==> src/rtl/fetch_seq.sv <==
// Instruction fetch/sequencing stage: fetches over req/ack into the IR, holds it
// through execute, and resolves JMP/BRC/BRZ into the program counter.
//
// state  | meaning
// FETCH  | request imem[pc], wait for ack, load IR
// DECODE | IR visible to control unit, no request, no execute
// EXEC   | datapath acts; leave and update pc on exec_ready_i
module fetch_seq #(
    parameter int                ADDR_W   = 8,
    parameter int                OPND_W   = 8,
    parameter logic [ADDR_W-1:0] RESET_PC = 8'h00
) (
    input  logic                clk_i,
    input  logic                rst_i,
    output logic                imem_req_o,
    output logic [ADDR_W-1:0]   imem_addr_o,
    input  logic                imem_ack_i,
    input  logic [OPND_W+3:0]   imem_data_i,
    output logic [3:0]          op_o,
    output logic [OPND_W-1:0]   operand_o,
    output logic                exec_valid_o,
    input  logic                exec_ready_i,
    input  logic                carry_i,
    input  logic                zero_i,
    output logic [ADDR_W-1:0]   pc_o,
    output logic [1:0]          state_o
);

    typedef enum logic [1:0] {
        FETCH  = 2'd0,
        DECODE = 2'd1,
        EXEC   = 2'd2
    } state_t;

    localparam logic [3:0] OP_BRC = 4'b0101;
    localparam logic [3:0] OP_BRZ = 4'b0110;
    localparam logic [3:0] OP_JMP = 4'b0111;

    state_t              state;
    state_t              state_nxt;
    logic [ADDR_W-1:0]   pc;
    logic [ADDR_W-1:0]   pc_nxt;
    logic [3:0]          ir_op;
    logic [OPND_W-1:0]   ir_opnd;
    logic                load_ir;
    logic                take_branch;
    logic [ADDR_W-1:0]   target;

    assign target = ADDR_W'(ir_opnd);

    always_ff @(posedge clk_i) begin
        if (rst_i) begin
            state   <= FETCH;
            pc      <= RESET_PC;
            ir_op   <= 4'h0;
            ir_opnd <= '0;
        end else begin
            state <= state_nxt;
            pc    <= pc_nxt;
            if (load_ir) begin
                ir_op   <= imem_data_i[OPND_W+3:OPND_W];
                ir_opnd <= imem_data_i[OPND_W-1:0];
            end
        end
    end

    always_comb begin
        take_branch = 1'b0;
        case (ir_op)
            OP_JMP:  take_branch = 1'b1;
            OP_BRC:  take_branch = carry_i;
            OP_BRZ:  take_branch = zero_i;
            default: take_branch = 1'b0;
        endcase
    end

    always_comb begin
        state_nxt = state;
        pc_nxt    = pc;
        load_ir   = 1'b0;
        case (state)
            FETCH: begin
                if (imem_ack_i) begin
                    load_ir   = 1'b1;
                    state_nxt = DECODE;
                end
            end
            DECODE: begin
                state_nxt = EXEC;
            end
            EXEC: begin
                if (exec_ready_i) begin
                    pc_nxt    = take_branch ? target : pc + 1'b1;
                    state_nxt = FETCH;
                end
            end
            default: begin
                state_nxt = FETCH;
            end
        endcase
    end

    // Request is masked during the reset cycle so memory never sees a stale address.
    assign imem_req_o   = (state == FETCH) && !rst_i;
    assign imem_addr_o  = pc;
    assign exec_valid_o = (state == EXEC);
    assign op_o         = ir_op;
    assign operand_o    = ir_opnd;
    assign pc_o         = pc;
    assign state_o      = state;

endmodule

==> config.mk <==
export PLATFORM = asap7
export DESIGN_NAME = fetch_seq
export DESIGN_NICKNAME = d
export VERILOG_FILES = /design/src/rtl/fetch_seq.sv
export SDC_FILE = /design/constraint.sdc
export NUM_CORES = 1
export LEC_CHECK = 0
export ABC_AREA = 1
export BUFFER_PORTS_ARGS = -buffer_cell BUFx2_ASAP7_75t_R
export CELL_PAD_IN_SITES_DETAIL_PLACEMENT = 1
export CELL_PAD_IN_SITES_GLOBAL_PLACEMENT = 2
export CORE_ASPECT_RATIO = 0.9
export CORE_MARGIN = 0.5
export CORE_UTILIZATION = 33
export CORNER = BC
export DETAILED_ROUTE_END_ITERATION = 10
export GPL_TIMING_DRIVEN = 1
export HOLD_SLACK_MARGIN = 2.0
export PLACE_DENSITY = 0.84
export SETUP_SLACK_MARGIN = 15.0
export SLEW_MARGIN = 20
export SYNTH_ARGS = -nofsm -noshare
export SYNTH_HDL_FRONTEND = slang
export SYNTH_SLANG_ARGS = --single-unit
==> constraint.sdc <==
# times in ps, capacitances in fF
create_clock -name clk_i -period 426 [get_ports clk_i]
set_clock_uncertainty 10 [all_clocks]
set_input_delay 21.3 -clock clk_i [delete_from_list [all_inputs] [get_ports clk_i]]
set_output_delay 21.3 -clock clk_i [all_outputs]
set_load 0.5 [all_outputs]
==> summary by stage, run 1 <==
Status
The run finished with clean final reports.

Flow run
The number of maximum-capacitance violations is 0.

Placed design
The final RePlAce weighted congestion is slightly below 0.5. Once placement completed, the tool counted placed cells totaling between 200 and 250. During placement, the flow inserted port buffers numbering between 40 and 50.

Detailed placement finished with a half-perimeter wire length of ~310 um. Prior to clock tree synthesis, the placed netlist has a worst setup slack of roughly 230 ps.

Worst setup path
The reg-to-reg setup timing slack is about 240 ps. For this design, the slowest cell found on the critical path is DFFHQNx1_ASAP7_75t_R. STA puts the critical path data required time at 452 ps.

The highest fanout seen on the critical path is 14. The nature of the critical path startpoint is a flip-flop. The largest single stage delay on the critical path is approximately 56 ps. At the worst endpoint, the arrival time is 216 ps. The destination of the worst register-to-register timing path is op_o[0]$_SDFFE_PP0P_. The worst-case reg-to-reg path depth is 3.

The reg-to-reg critical path startpoint is state_o[1]$_SDFFE_PP0P_. The type of the worst setup path is reg2reg. The category of the worst setup path capture point is a flip-flop. Traced cell by cell, the critical path runs through AND3x1, INVx1, OA21x2.

Route
The detail route stage leaves a number of antenna-violating nets equal to 0. The initial detailed-routing violation count is 3. After detailed routing, the number of remaining DRC violations is 0. The count of TritonRoute iterations in the first routing pass is 3. The final layout contains routed wiring with a total length of 402 um. The via count of the routed design is between 1000 and 1500. In the routed layout, each cell is associated on average with a via count of 5.31. The routed length per instance is 1.46 um.

Worst hold path
The beginning of the worst hold path is imem_data_i[1]. The number of stages on the worst hold path is 4. The worst hold path terminates at operand_o[1]$_SDFFE_PP0P_. The worst min-delay path category is in2reg.

Timing
The summed negative setup slack over all endpoints is 0 ps. Setup repair after global routing left no endpoint under its margin. Setup violations remaining at the end of the flow were counted as 0. The final critical path takes up 44.6% of the cycle. The routed design could run at a clock period as short as 190 ps. The number of endpoints with negative hold slack in the final report is 0.

Measured against its own limit, the worst slew margin works out to about four fifths. The final count of pins violating max slew is 0. The worst-margin pin slew is between 60 and 70 ps. Once routing completed, OpenROAD measured the worst setup slack at between 200 and 250 ps. Based on the critical path, the design can be clocked at up to around 5300 MHz.

Layout
The final cell count without fillers is about 280. The number of nets in the layout is approximately 240. The area growth from synthesis to layout is 34.3%. In the final layout, the share of cells above drive strength 1 is approximately 58%. The layout has just over 400 filler cells. The number of antenna repair diodes is 0.

Global route
Entering global routing, the biggest net connects 19 pins. The global-route usage over all layers is about 7.5%. The first-pass GRT wire length is 691 um. The total overflow left after global routing is 0. The via count of the first global-routing pass came to between 1500 and 2000.

Synthesis
The total of warnings raised by yosys is 1. Sequential cells were found to cover approximately a third of the synthesized design area. Synthesis produced a netlist with a net count of ~170.

The leading area contributor after synthesis is DFFHQNx1_ASAP7_75t_R. In the synthesized netlist the async set-or-reset flop fraction comes to 0%. The top cell type's share of synthesized area is about a third. Synthesis inferred 22 register bits. The most used flip-flop cell after synthesis is DFFHQNx1_ASAP7_75t_R. The number of instances in the synthesized netlist is approximately 160.

The area of the mapped netlist is ~19 um2. A synthesized cell averages between 0.1 and 0.15 um2. Yosys attributes the largest share of cell area to DFFHQNx1_ASAP7_75t_R, OA21x2_ASAP7_75t_R, OAI21x1_ASAP7_75t_R.

The number of distinct standard cells referenced by the synthesized netlist is 23.

Pwr
The leakage power summed over all cells is between 10 and 15 nW. The worst voltage drop across the vdd grid is 1.29 mV. The power density relative to cell area is just under 7000 nW/um2.

The overall power is roughly 170 uW.

Clocking
The tree is rooted in a BUFx2_ASAP7_75t_R. Post-CTS timing repair inserted 0 buffers for setup. For the worst-skew pair, the clock arrives at the later sink with an insertion delay of about 36 ps.

The tree built by TritonCTS fans out to 22 sinks. The TritonCTS buffer count is 3. The total number of H-tree levels is 1. TritonCTS built the clock tree. The number of buffers on the longest clock path is 2. The clock slew at the register clock pins of the worst setup and hold paths is ~30 ps.

Floorplanning
The full die area is between 70 and 80 um2. The height of the chip is roughly 8.2 um. The core region is roughly 55 um2. Row generation in the floorplan step produced 26 rows. The horizontal die dimension is roughly 8.9 um. The starting utilization of the core area is 33.9%. The I/O pin count is 50.
[cell type report]
cell class                 count  area [um2]  area share [%]
sequential                    22        6.42            25.5
multi-input combinational     92        9.78            38.9
inverter                      29        1.52            6.02
tap                           52        1.52            6.02
clock buffer                   4       0.335            1.33
timing repair buffer          77        5.61            22.3
[routing by layer]
layer  global-route usage, %  vias to the layer above  wire [um]
M4                      2.76                       26         31
M3                      15.0                       71        194
M5                      2.01                        0         13
M7                         0                        -          0
M1                         -                      622          -
M2                      16.6                      747        162
M6                         0                        0          0
[report_power, final]
group          internal [mW]  switching [mW]  leakage, nW
sequential            0.0840         0.00477         3.57
clock                 0.0153          0.0255        0.217
combinational         0.0238          0.0207         11.0
total                  0.123          0.0510         14.8
[how the worst max path moves through the flow]
stage                            startpoint                     endpoint  slack [ps]  cells after the start
CTS                 state_o[1]$_SDFFE_PP0P_         op_o[0]$_SDFFE_PP0P_         235                      3
floorplan           state_o[1]$_SDFFE_PP0P_  imem_addr_o[1]$_SDFFE_PP0P_         260                      7
global placement    state_o[1]$_SDFFE_PP0P_    operand_o[7]$_SDFFE_PP0P_         238                      3
detailed placement  state_o[1]$_SDFFE_PP0P_         op_o[0]$_SDFFE_PP0P_         232                      3
finish              state_o[1]$_SDFFE_PP0P_         op_o[0]$_SDFFE_PP0P_         236                      3
global route        state_o[1]$_SDFFE_PP0P_         op_o[0]$_SDFFE_PP0P_         228                      3
[critical path, delay by kind of cell, from the launching register on]
kind	cells	cell delay, ps
AND/OR/NAND/NOR	1	49
AO/OA/AOI/OAI	1	29
flip-flops	1	56
buffers and inverters	1	44
[cells in the mapped netlist, types with 2 or more instances]
cell type and number:
NAND2x1_ASAP7_75t_R 6, NOR2x1_ASAP7_75t_R 15, INVx3_ASAP7_75t_R 2, NOR2x2_ASAP7_75t_R 4, OAI21x1_ASAP7_75t_R 12, AND2x2_ASAP7_75t_R 2
INVx1_ASAP7_75t_R 20, BUFx2_ASAP7_75t_R 11, DFFHQNx1_ASAP7_75t_R 22, XOR2x2_ASAP7_75t_R 3, AND3x1_ASAP7_75t_R 3, AOI21x1_ASAP7_75t_R 11
INVx2_ASAP7_75t_R 5, OA21x2_ASAP7_75t_R 27, AO21x1_ASAP7_75t_R 5
[state kept, by name, summed over array words and instances, names as in the netlist]
register / count
op_o: 4
imem_addr_o: 8
state_o: 2
operand_o: 8
[logic make-up (layout without fill, tap and decap cells)]
group	after synthesis	in the layout	share of synthesized area (%)
compound gates	56	56	32.0
xor+xnor	3	3	2.57
buf+inv	42	110	13.6
flops	22	22	34.2
simple gates	33	33	17.7
[cells in the final DEF, fill, tap and decap left out, drive strengths merged]
cell type | synthesis | final
BUF | 13 | 81
INV | 29 | 29
OA21 | 27 | 27
DFFHQN | 22 | 22
NOR2 | 19 | 19
OAI21 | 12 | 12
AOI21 | 11 | 11
NAND2 | 7 | 7
AO21 | 5 | 5
AND3 | 3 | 3
XOR2 | 3 | 3
AND2 | 3 | 3
OA211 | 1 | 1
NOR3 | 1 | 1
[stage by stage]
stage / instance area [um2] / util, % / hold WS, ps
2_1_floorplan: 18.7 / - / 16.9
5_1_grt: 25.2 / 45.5 / 9.16
4_1_cts: 25.2 / 45.5 / 10.0
3_3_place_gp: 22.8 / 41.2 / 28.3
6_report: 25.2 / 45.5 / 10.3
3_5_place_dp: 22.8 / 41.2 / 28.4
[timing repair]
action / CTS / global route
endpoints found under the hold margin: 17 / 0
gates resized for setup: 0 / 0
hold buffers: 28 / 0
No activity file was read; power rests on OpenSTA's default activity.
==> run 2, diff against run 1 <==
- CORE_UTILIZATION: 33 -> 30
- PLACE_DENSITY: 0.84 -> 0.77
- clock period: 426 -> 190 ps (I/O delays scaled with it)
==> run 2 against run 1 <==
Compared with the run above:
- maximum frequency is 13% higher
- sequential cell count stayed put
- global-route usage is 0.37 points lower
- combinational power is 150% higher
- clock-buffer cell count is 1 lower
- final cell count is 7.6% higher
- sequential share of layout area is 1.4 points lower
- largest cell class unchanged
- largest power group unchanged
==> summary by stage, run 2 (synthesized netlist as in run 1, its figures left out) <==
Worst hold path
In this run the worst hold path is classified as in2reg. The beginning of the worst hold path is carry_i. The sink of the worst hold path is imem_addr_o[6]$_SDFFE_PP0P_.

The number of stages on the worst hold path is 6 (+2).

Timing
The number of failing setup endpoints in the final timing report is 0 (unchanged). The number of endpoints with negative hold slack in the final report is 0 (unchanged). The share of the clock period used by the worst path after layout came to 88.3% (+44 points).

The post-route minimum period is 168 ps (-22.5 ps). The worst-margin pin slew came to 72.0 ps (+2.92 ps). The smallest hold slack was 5.08 ps (-5.18 ps). The final count of pins violating max slew is 0 (unchanged). Setup repair after global routing left no endpoint under its margin.

The highest attainable clock frequency is 5960 MHz (+13%). The normalized max-slew margin is 77.5% (-0.91 points). The slack of the critical path was 22.3 ps (-214 ps).

Worst setup path
The maximum single-stage delay on the critical path is 55 ps (about the same). The destination of the worst register-to-register timing path is op_o[2]$_SDFFE_PP0P_. The slowest stage of the critical path belongs to the cell DFFHQNx2_ASAP7_75t_R.

The signal on the critical path passes through AND3x1, INVx2, OA21x2. The worst-case reg-to-reg path depth is 3 (unchanged). The highest fanout seen on the critical path came to 14 (unchanged).

The nature of the critical path startpoint is a flip-flop. STA classifies the critical path endpoint as a flip-flop. The reg-to-reg critical path startpoint is state_o[1]$_SDFFE_PP0P_.

The type of the worst setup path is reg2reg. The reg-to-reg setup timing slack is 22 ps (-214 ps). The data arrival time of the critical path came to 187 ps (-29 ps). The critical path data required time is 209 ps (-243 ps).

Pwr
The worst voltage drop across the vdd grid is 3.27 mV (+150%). The power density relative to cell area is 14700 nW/um2 (+110%). The cell internal power dissipation is 274 uW (+120%). The clock share of power came to 21.6% (-1.8 points). The proportion of total power due to net switching is 30.4% (+1.1 points). The logic gate share of total power is 28.0% (+2.4 points). The leakage power summed over all cells came to 16.1 nW (+8.7%).

The overall power came to 393 uW (+130%). The part of the total power dissipated in sequential elements was 50.5% (-0.5 points). The net switching power of the design is 120 uW (+130%).

Route
The total length of routed M3 wires is 196 um (+1.0%). The routed length on M4 was 38 um (+23%). The count of TritonRoute iterations in the first routing pass came to 2 (-1). The residual antenna-violating net count after detailed routing is 0 (unchanged).

The via count of the routed design was 1576 (+7.5%). The vias per cell was 5.31 (about the same). The routed length per instance is 1.42 um (-2.4%). The final routed wirelength across all metal layers was 422 um (+5.0%). The initial detailed-routing violation count came to 16 (+13). The top routing layer in use is M5. The post-route M2 wirelength is 173 um (+6.8%). The number of remaining DRC errors was 0 (unchanged).

Global route
The remaining global-route overflow is 0 (unchanged). The global-route usage over all layers is 7.13% (-0.37 points). The first-pass GRT wire length is 707 um (+2.3%). The largest net degree at the start of global routing is 19 (unchanged). The via count of the first global-routing pass came to 1606 (+0.44%).

Clocking
The clock latency reported for the late side of the worst-skew pair came to 37 ps (about the same). TritonCTS built the clock tree. The number of buffers on the longest clock path is 2 (unchanged).

The clock net sink count came to 22 (unchanged). The total number of H-tree levels was 1 (unchanged). The root buffer selected by CTS is BUFx2_ASAP7_75t_R. The TritonCTS buffer count is 3 (unchanged).

The clock slew at the register clock pins of the worst setup and hold paths is 30 ps (about the same).

Layout
The fraction of final layout cells sized beyond drive strength 1 is 62.1% (+4.6 points). The number of antenna repair diodes came to 0 (unchanged). The fill cell instance count of the final layout was 434 (+7.7%). Relative to the synthesized area, the layout overhead comes to 42.5%. The utilization after layout is 44.3% (-1.1 points). The total area of sequential cells is 6.43 um2 (+0.23%). The number of nets in the layout came to 262 (+7.8%). The area of combinational cells with multiple inputs is 9.80 um2 (+0.15%). The most common library cell in the layout ignoring fill and taps is BUFx2_ASAP7_75t_R. In the layout the commonest cells are BUFx2_ASAP7_75t_R, OA21x2_ASAP7_75t_R, DFFHQNx1_ASAP7_75t_R.

Placed design
The detailed placer's ending HPWL is 318 um (+2.1%). The total of buffers placed on input and output ports came to 49 (unchanged). The final RePlAce weighted congestion is 0.498 (+2.0%). The worst setup slack before clock tree synthesis is -1.12 ps (-234 ps).

Floorplanning
The placement row count is 27 (+3.8%). The starting utilization of the core area came to 31.1% (-2.7 points). The height of the chip was 8.50 um (+4.3%). The horizontal die dimension is 9.33 um (+4.3%). The full die area is 79.3 um2 (+8.8%).

The area of the core is 60.2 um2 (+8.8%). The I/O pin count was 50 (unchanged).

Flow run
The number of maximum-capacitance violations is 0 (unchanged).

Status
The flow ran to the end, and the final reports show no timing, DRC or antenna violations.
run 2: cell types whose count changed in the layout (fill, tap and decap cells not counted), sizes merged:
| cell | previous run | this run |
|---|---|---|
| BUF | 81 | 99 |
| INV | 29 | 30 |
run 2: worst max-delay path by stage:
stage | from | cells past startpoint | end
final | state_o[1]$_SDFFE_PP0P_ | 3 | op_o[2]$_SDFFE_PP0P_
after global routing | state_o[1]$_SDFFE_PP0P_ | 3 | op_o[0]$_SDFFE_PP0P_
after CTS | state_o[1]$_SDFFE_PP0P_ | 6 | imem_addr_o[5]$_SDFFE_PP0P_
after detailed placement | state_o[1]$_SDFFE_PP0P_ | 3 | op_o[0]$_SDFFE_PP0P_
after global placement | state_o[1]$_SDFFE_PP0P_ | 3 | op_o[0]$_SDFFE_PP0P_
after floorplan | state_o[1]$_SDFFE_PP0P_ | 7 | imem_addr_o[1]$_SDFFE_PP0P_
run 2: critical path, delay by kind of cell, from the launching register on:
| family | cells | cell delay, ps |
|---|---|---|
| compound gates | 1 | 22 |
| flops | 1 | 55 |
| simple gates | 1 | 40 |
| buf+inv | 1 | 31 |
run 2: stage by stage:
step | cell area (um2) | TNS, ps | std cells
floorplan | 18.7 | 0 | 156
global placement | 23.1 | 0 | 249
detailed placement | 23.1 | -5.89 | 249
CTS | 26.4 | 0 | 294
global route | 26.7 | 0 | 297
finish | 26.7 | 0 | 297
run 2: power groups by stage:
stage / registers, mW / logic (mW) / clock network [mW]
floorplan: 0.205 / 0.0632 / 0
global placement: 0.205 / 0.0887 / 0
detailed placement: 0.205 / 0.0897 / 0
CTS: 0.199 / 0.108 / 0.0857
global route: 0.199 / 0.116 / 0.0888
finish: 0.199 / 0.110 / 0.0849
run 2: metal layers:
metal  vias to the layer above  global-route usage, %
M1                         660                      -
M2                         826                   15.2
M3                          68                   13.9
M4                          22                   3.56
M5                           0                   1.92
M6                           0                      0
M7                           -                      0
run 2: area by class of cell:
type	instances	share of cell area [%]
multi-input cells	92	36.7
repair buffers	96	26.5
flip-flops and latches	22	24.1
well taps	54	5.90
inverters	29	5.73
clock buffers	3	0.819
clock inverters	1	0.273
run 2: what timing repair did:
action,4_1_cts,5_1_grt
setup endpoints to repair,13,11
resized for setup,2,1
setup buffers,0,3
hold endpoints to repair,18,0
hold buffers,41,0
pin swaps,0,1
==> run 3, diff against run 2 <==
- RECOVER_POWER: default -> 25
==> run 3 against run 2 <==
Compared with the run above:
- via count stayed put
- worst setup slack worse by 4.3 ps
- critical path depth is 4 higher
- maximum frequency is 2.5% lower
- clock power hardly changed
- final cell count stayed put
- sequential share of layout area is 0.066 points higher
- largest cell class unchanged
- highest routed layer unchanged
==> summary by stage, run 3 (synthesized netlist as in run 1, its figures left out) <==
Status
The run finished with clean final reports.

Timing
The post-route minimum period is 172 ps (+4.25 ps). The highest attainable clock frequency was 5820 MHz (-2.5%). The smallest hold slack is 5.37 ps (+0.290 ps). The summed negative setup slack over all endpoints is 0 ps (unchanged).

The final count of pins violating max slew is 0 (unchanged). The share of the clock period used by the worst path after layout came to 90.5% (+2.2 points). The number of failing setup endpoints in the final timing report came to 0 (unchanged). The number of endpoints with negative hold slack in the final report was 0 (unchanged).

The worst-margin pin slew is 71.9 ps (-0.0612 ps). Setup repair after global routing left no endpoint under its margin. The normalized max-slew margin is 77.5% (about the same).

Worst setup path
STA classifies the critical path startpoint as a flip-flop. The category of the worst setup path capture point is a flip-flop. The critical path starts at op_o[0]$_SDFFE_PP0P_. Traced cell by cell, the critical path runs through INVx1, AOI21x1, INVx2, NAND2x2, AO21x1, AND2x4, NOR2x2. The maximum single-stage delay on the critical path is 44 ps (-10 ps).

By startpoint and endpoint, the worst setup path is classified as reg2reg. The critical path data required time is 209 ps (about the same). On the critical path, the stage with the largest delay is an instance of DFFHQNx1_ASAP7_75t_R. The highest fanout seen on the critical path came to 6 (-8).

The data arrival time of the critical path is 191 ps (+4 ps). The reg-to-reg critical path startpoint is op_o[0]$_SDFFE_PP0P_.

Route
The routed length per instance is 1.42 um (unchanged). The via count of the routed design came to 1576 (unchanged). The residual antenna-violating net count after detailed routing came to 0 (unchanged).

The vias per cell is 5.31 (unchanged). The number of remaining DRC errors is 0 (unchanged). The post-route M2 wirelength is 173 um (unchanged). The count of TritonRoute iterations in the first routing pass is 2 (unchanged). The initial detailed-routing violation count is 16 (unchanged). The final routed wirelength across all metal layers came to 422 um (unchanged).

The total length of routed M3 wires was 196 um (unchanged). The routed length on M4 came to 38 um (unchanged).

Worst hold path
The tightest min-delay check is of the in2reg type. The beginning of the worst hold path is carry_i.

Global route
The largest net degree at the start of global routing is 19 (unchanged). The remaining global-route overflow came to 0 (unchanged). The via count of the first global-routing pass was 1606 (unchanged). The first-pass GRT wire length is 707 um (unchanged). The global-route usage over all layers is 7.13% (unchanged).

Clocking
The number of buffers on the longest clock path came to 2 (unchanged). The root buffer selected by CTS is BUFx2_ASAP7_75t_R. TritonCTS built the clock tree. The TritonCTS buffer count came to 3 (unchanged). The total number of H-tree levels was 1 (unchanged).

The clock slew at the register clock pins of the worst setup and hold paths was 31 ps (about the same). The clock latency reported for the late side of the worst-skew pair came to 37 ps (about the same). The clock net sink count came to 22 (unchanged).

Layout
The fill cell instance count of the final layout is 431 (-0.69%). The number of antenna repair diodes came to 0 (unchanged). The utilization after layout is 44.2% (-0.12 points). In the layout the commonest cells are BUFx2_ASAP7_75t_R, OA21x2_ASAP7_75t_R, INVx1_ASAP7_75t_R. The number of nets in the layout was 262 (unchanged). Leaving out fill and tap cells, the most frequent cell in the layout is BUFx2_ASAP7_75t_R.

The fraction of final layout cells sized beyond drive strength 1 is 60.5% (-1.6 points). Relative to the synthesized area, the layout overhead comes to 42.1%.

Placed design
The total of buffers placed on input and output ports is 49 (unchanged). The final RePlAce weighted congestion is 0.498 (unchanged). The detailed placer's ending HPWL is 318 um (unchanged).

Floorplanning
The height of the chip is 8.50 um (unchanged). The starting utilization of the core area was 31.1% (unchanged). The full die area came to 79.3 um2 (unchanged). The horizontal die dimension is 9.33 um (unchanged). The I/O pin count came to 50 (unchanged). The area of the core is 60.2 um2 (unchanged). The placement row count was 27 (unchanged).

Pwr
The leakage power summed over all cells came to 16.1 nW (-0.44%). The power density relative to cell area was 14700 nW/um2 (about the same). The worst voltage drop across the vdd grid is 3.27 mV (about the same).

Flow run
The number of maximum-capacitance violations was 0 (unchanged).
[run 3: critical path: cells and delay by family (launching register included)]
| kind | cells | cell delay [ps] |
|---|---|---|
| simple gates | 3 | 35 |
| buf+inv | 2 | 30 |
| compound gates | 2 | 42 |
| flops | 1 | 44 |
[run 3: repair_timing]
item,in CTS,in global routing
gates resized for setup,2,1
cloned,0,0
hold buffers,41,0
setup buffers,0,3
pin swaps,0,1
hold endpoints to repair,18,0
endpoints found under the setup margin,13,11
[run 3: area by class of cell]
cell class / count / area (um2) / share of cell area, %
clock inverters: 1 / 0.0729 / 0.274
repair buffers: 96 / 7.09 / 26.6
flip-flops and latches: 22 / 6.43 / 24.1
clock buffers: 3 / 0.219 / 0.821
well taps: 54 / 1.57 / 5.91
multi-input cells: 92 / 9.80 / 36.8
inverters: 29 / 1.46 / 5.47
[run 3: path summary, 6_finish.rpt]
path,end,slack [ps],depth (start not counted)
hold / removal,imem_addr_o[6]$_SDFFE_PP0P_,5,6
hold reg to reg,imem_addr_o[4]$_SDFFE_PP0P_,39,3
setup / recovery,imem_addr_o[1]$_SDFFE_PP0P_,18,7
setup reg to reg,imem_addr_o[1]$_SDFFE_PP0P_,18,7
[run 3: metal layers]
metal | up-vias | share of wire [%] | global-route usage (%)
M1 | 660 | - | -
M2 | 826 | 41 | 15.2
M3 | 68 | 46 | 13.9
M4 | 22 | 9.0 | 3.56
M5 | 0 | 3.1 | 1.92
M6 | 0 | 0 | 0
M7 | - | 0 | 0
[run 3: through the flow]
stage / cells / power [mW] / setup slack (ps) / area (um2)
3_5_place_dp: 249 / 0.295 / -1.12 / 23.1
2_1_floorplan: 156 / 0.268 / 23.5 / 18.7
6_report: 297 / 0.392 / 18.1 / 26.6
5_1_grt: 297 / 0.403 / 11.7 / 26.6
3_3_place_gp: 249 / 0.294 / 1.38 / 23.1
4_1_cts: 294 / 0.393 / 15.3 / 26.4
[run 3: power by group]
part           internal [mW]  leakage [nW]  switching, mW
Sequential             0.189          3.62        0.00912
Clock                 0.0248         0.179         0.0601
Combinational         0.0601          12.3         0.0495
Total                  0.273          16.1          0.119
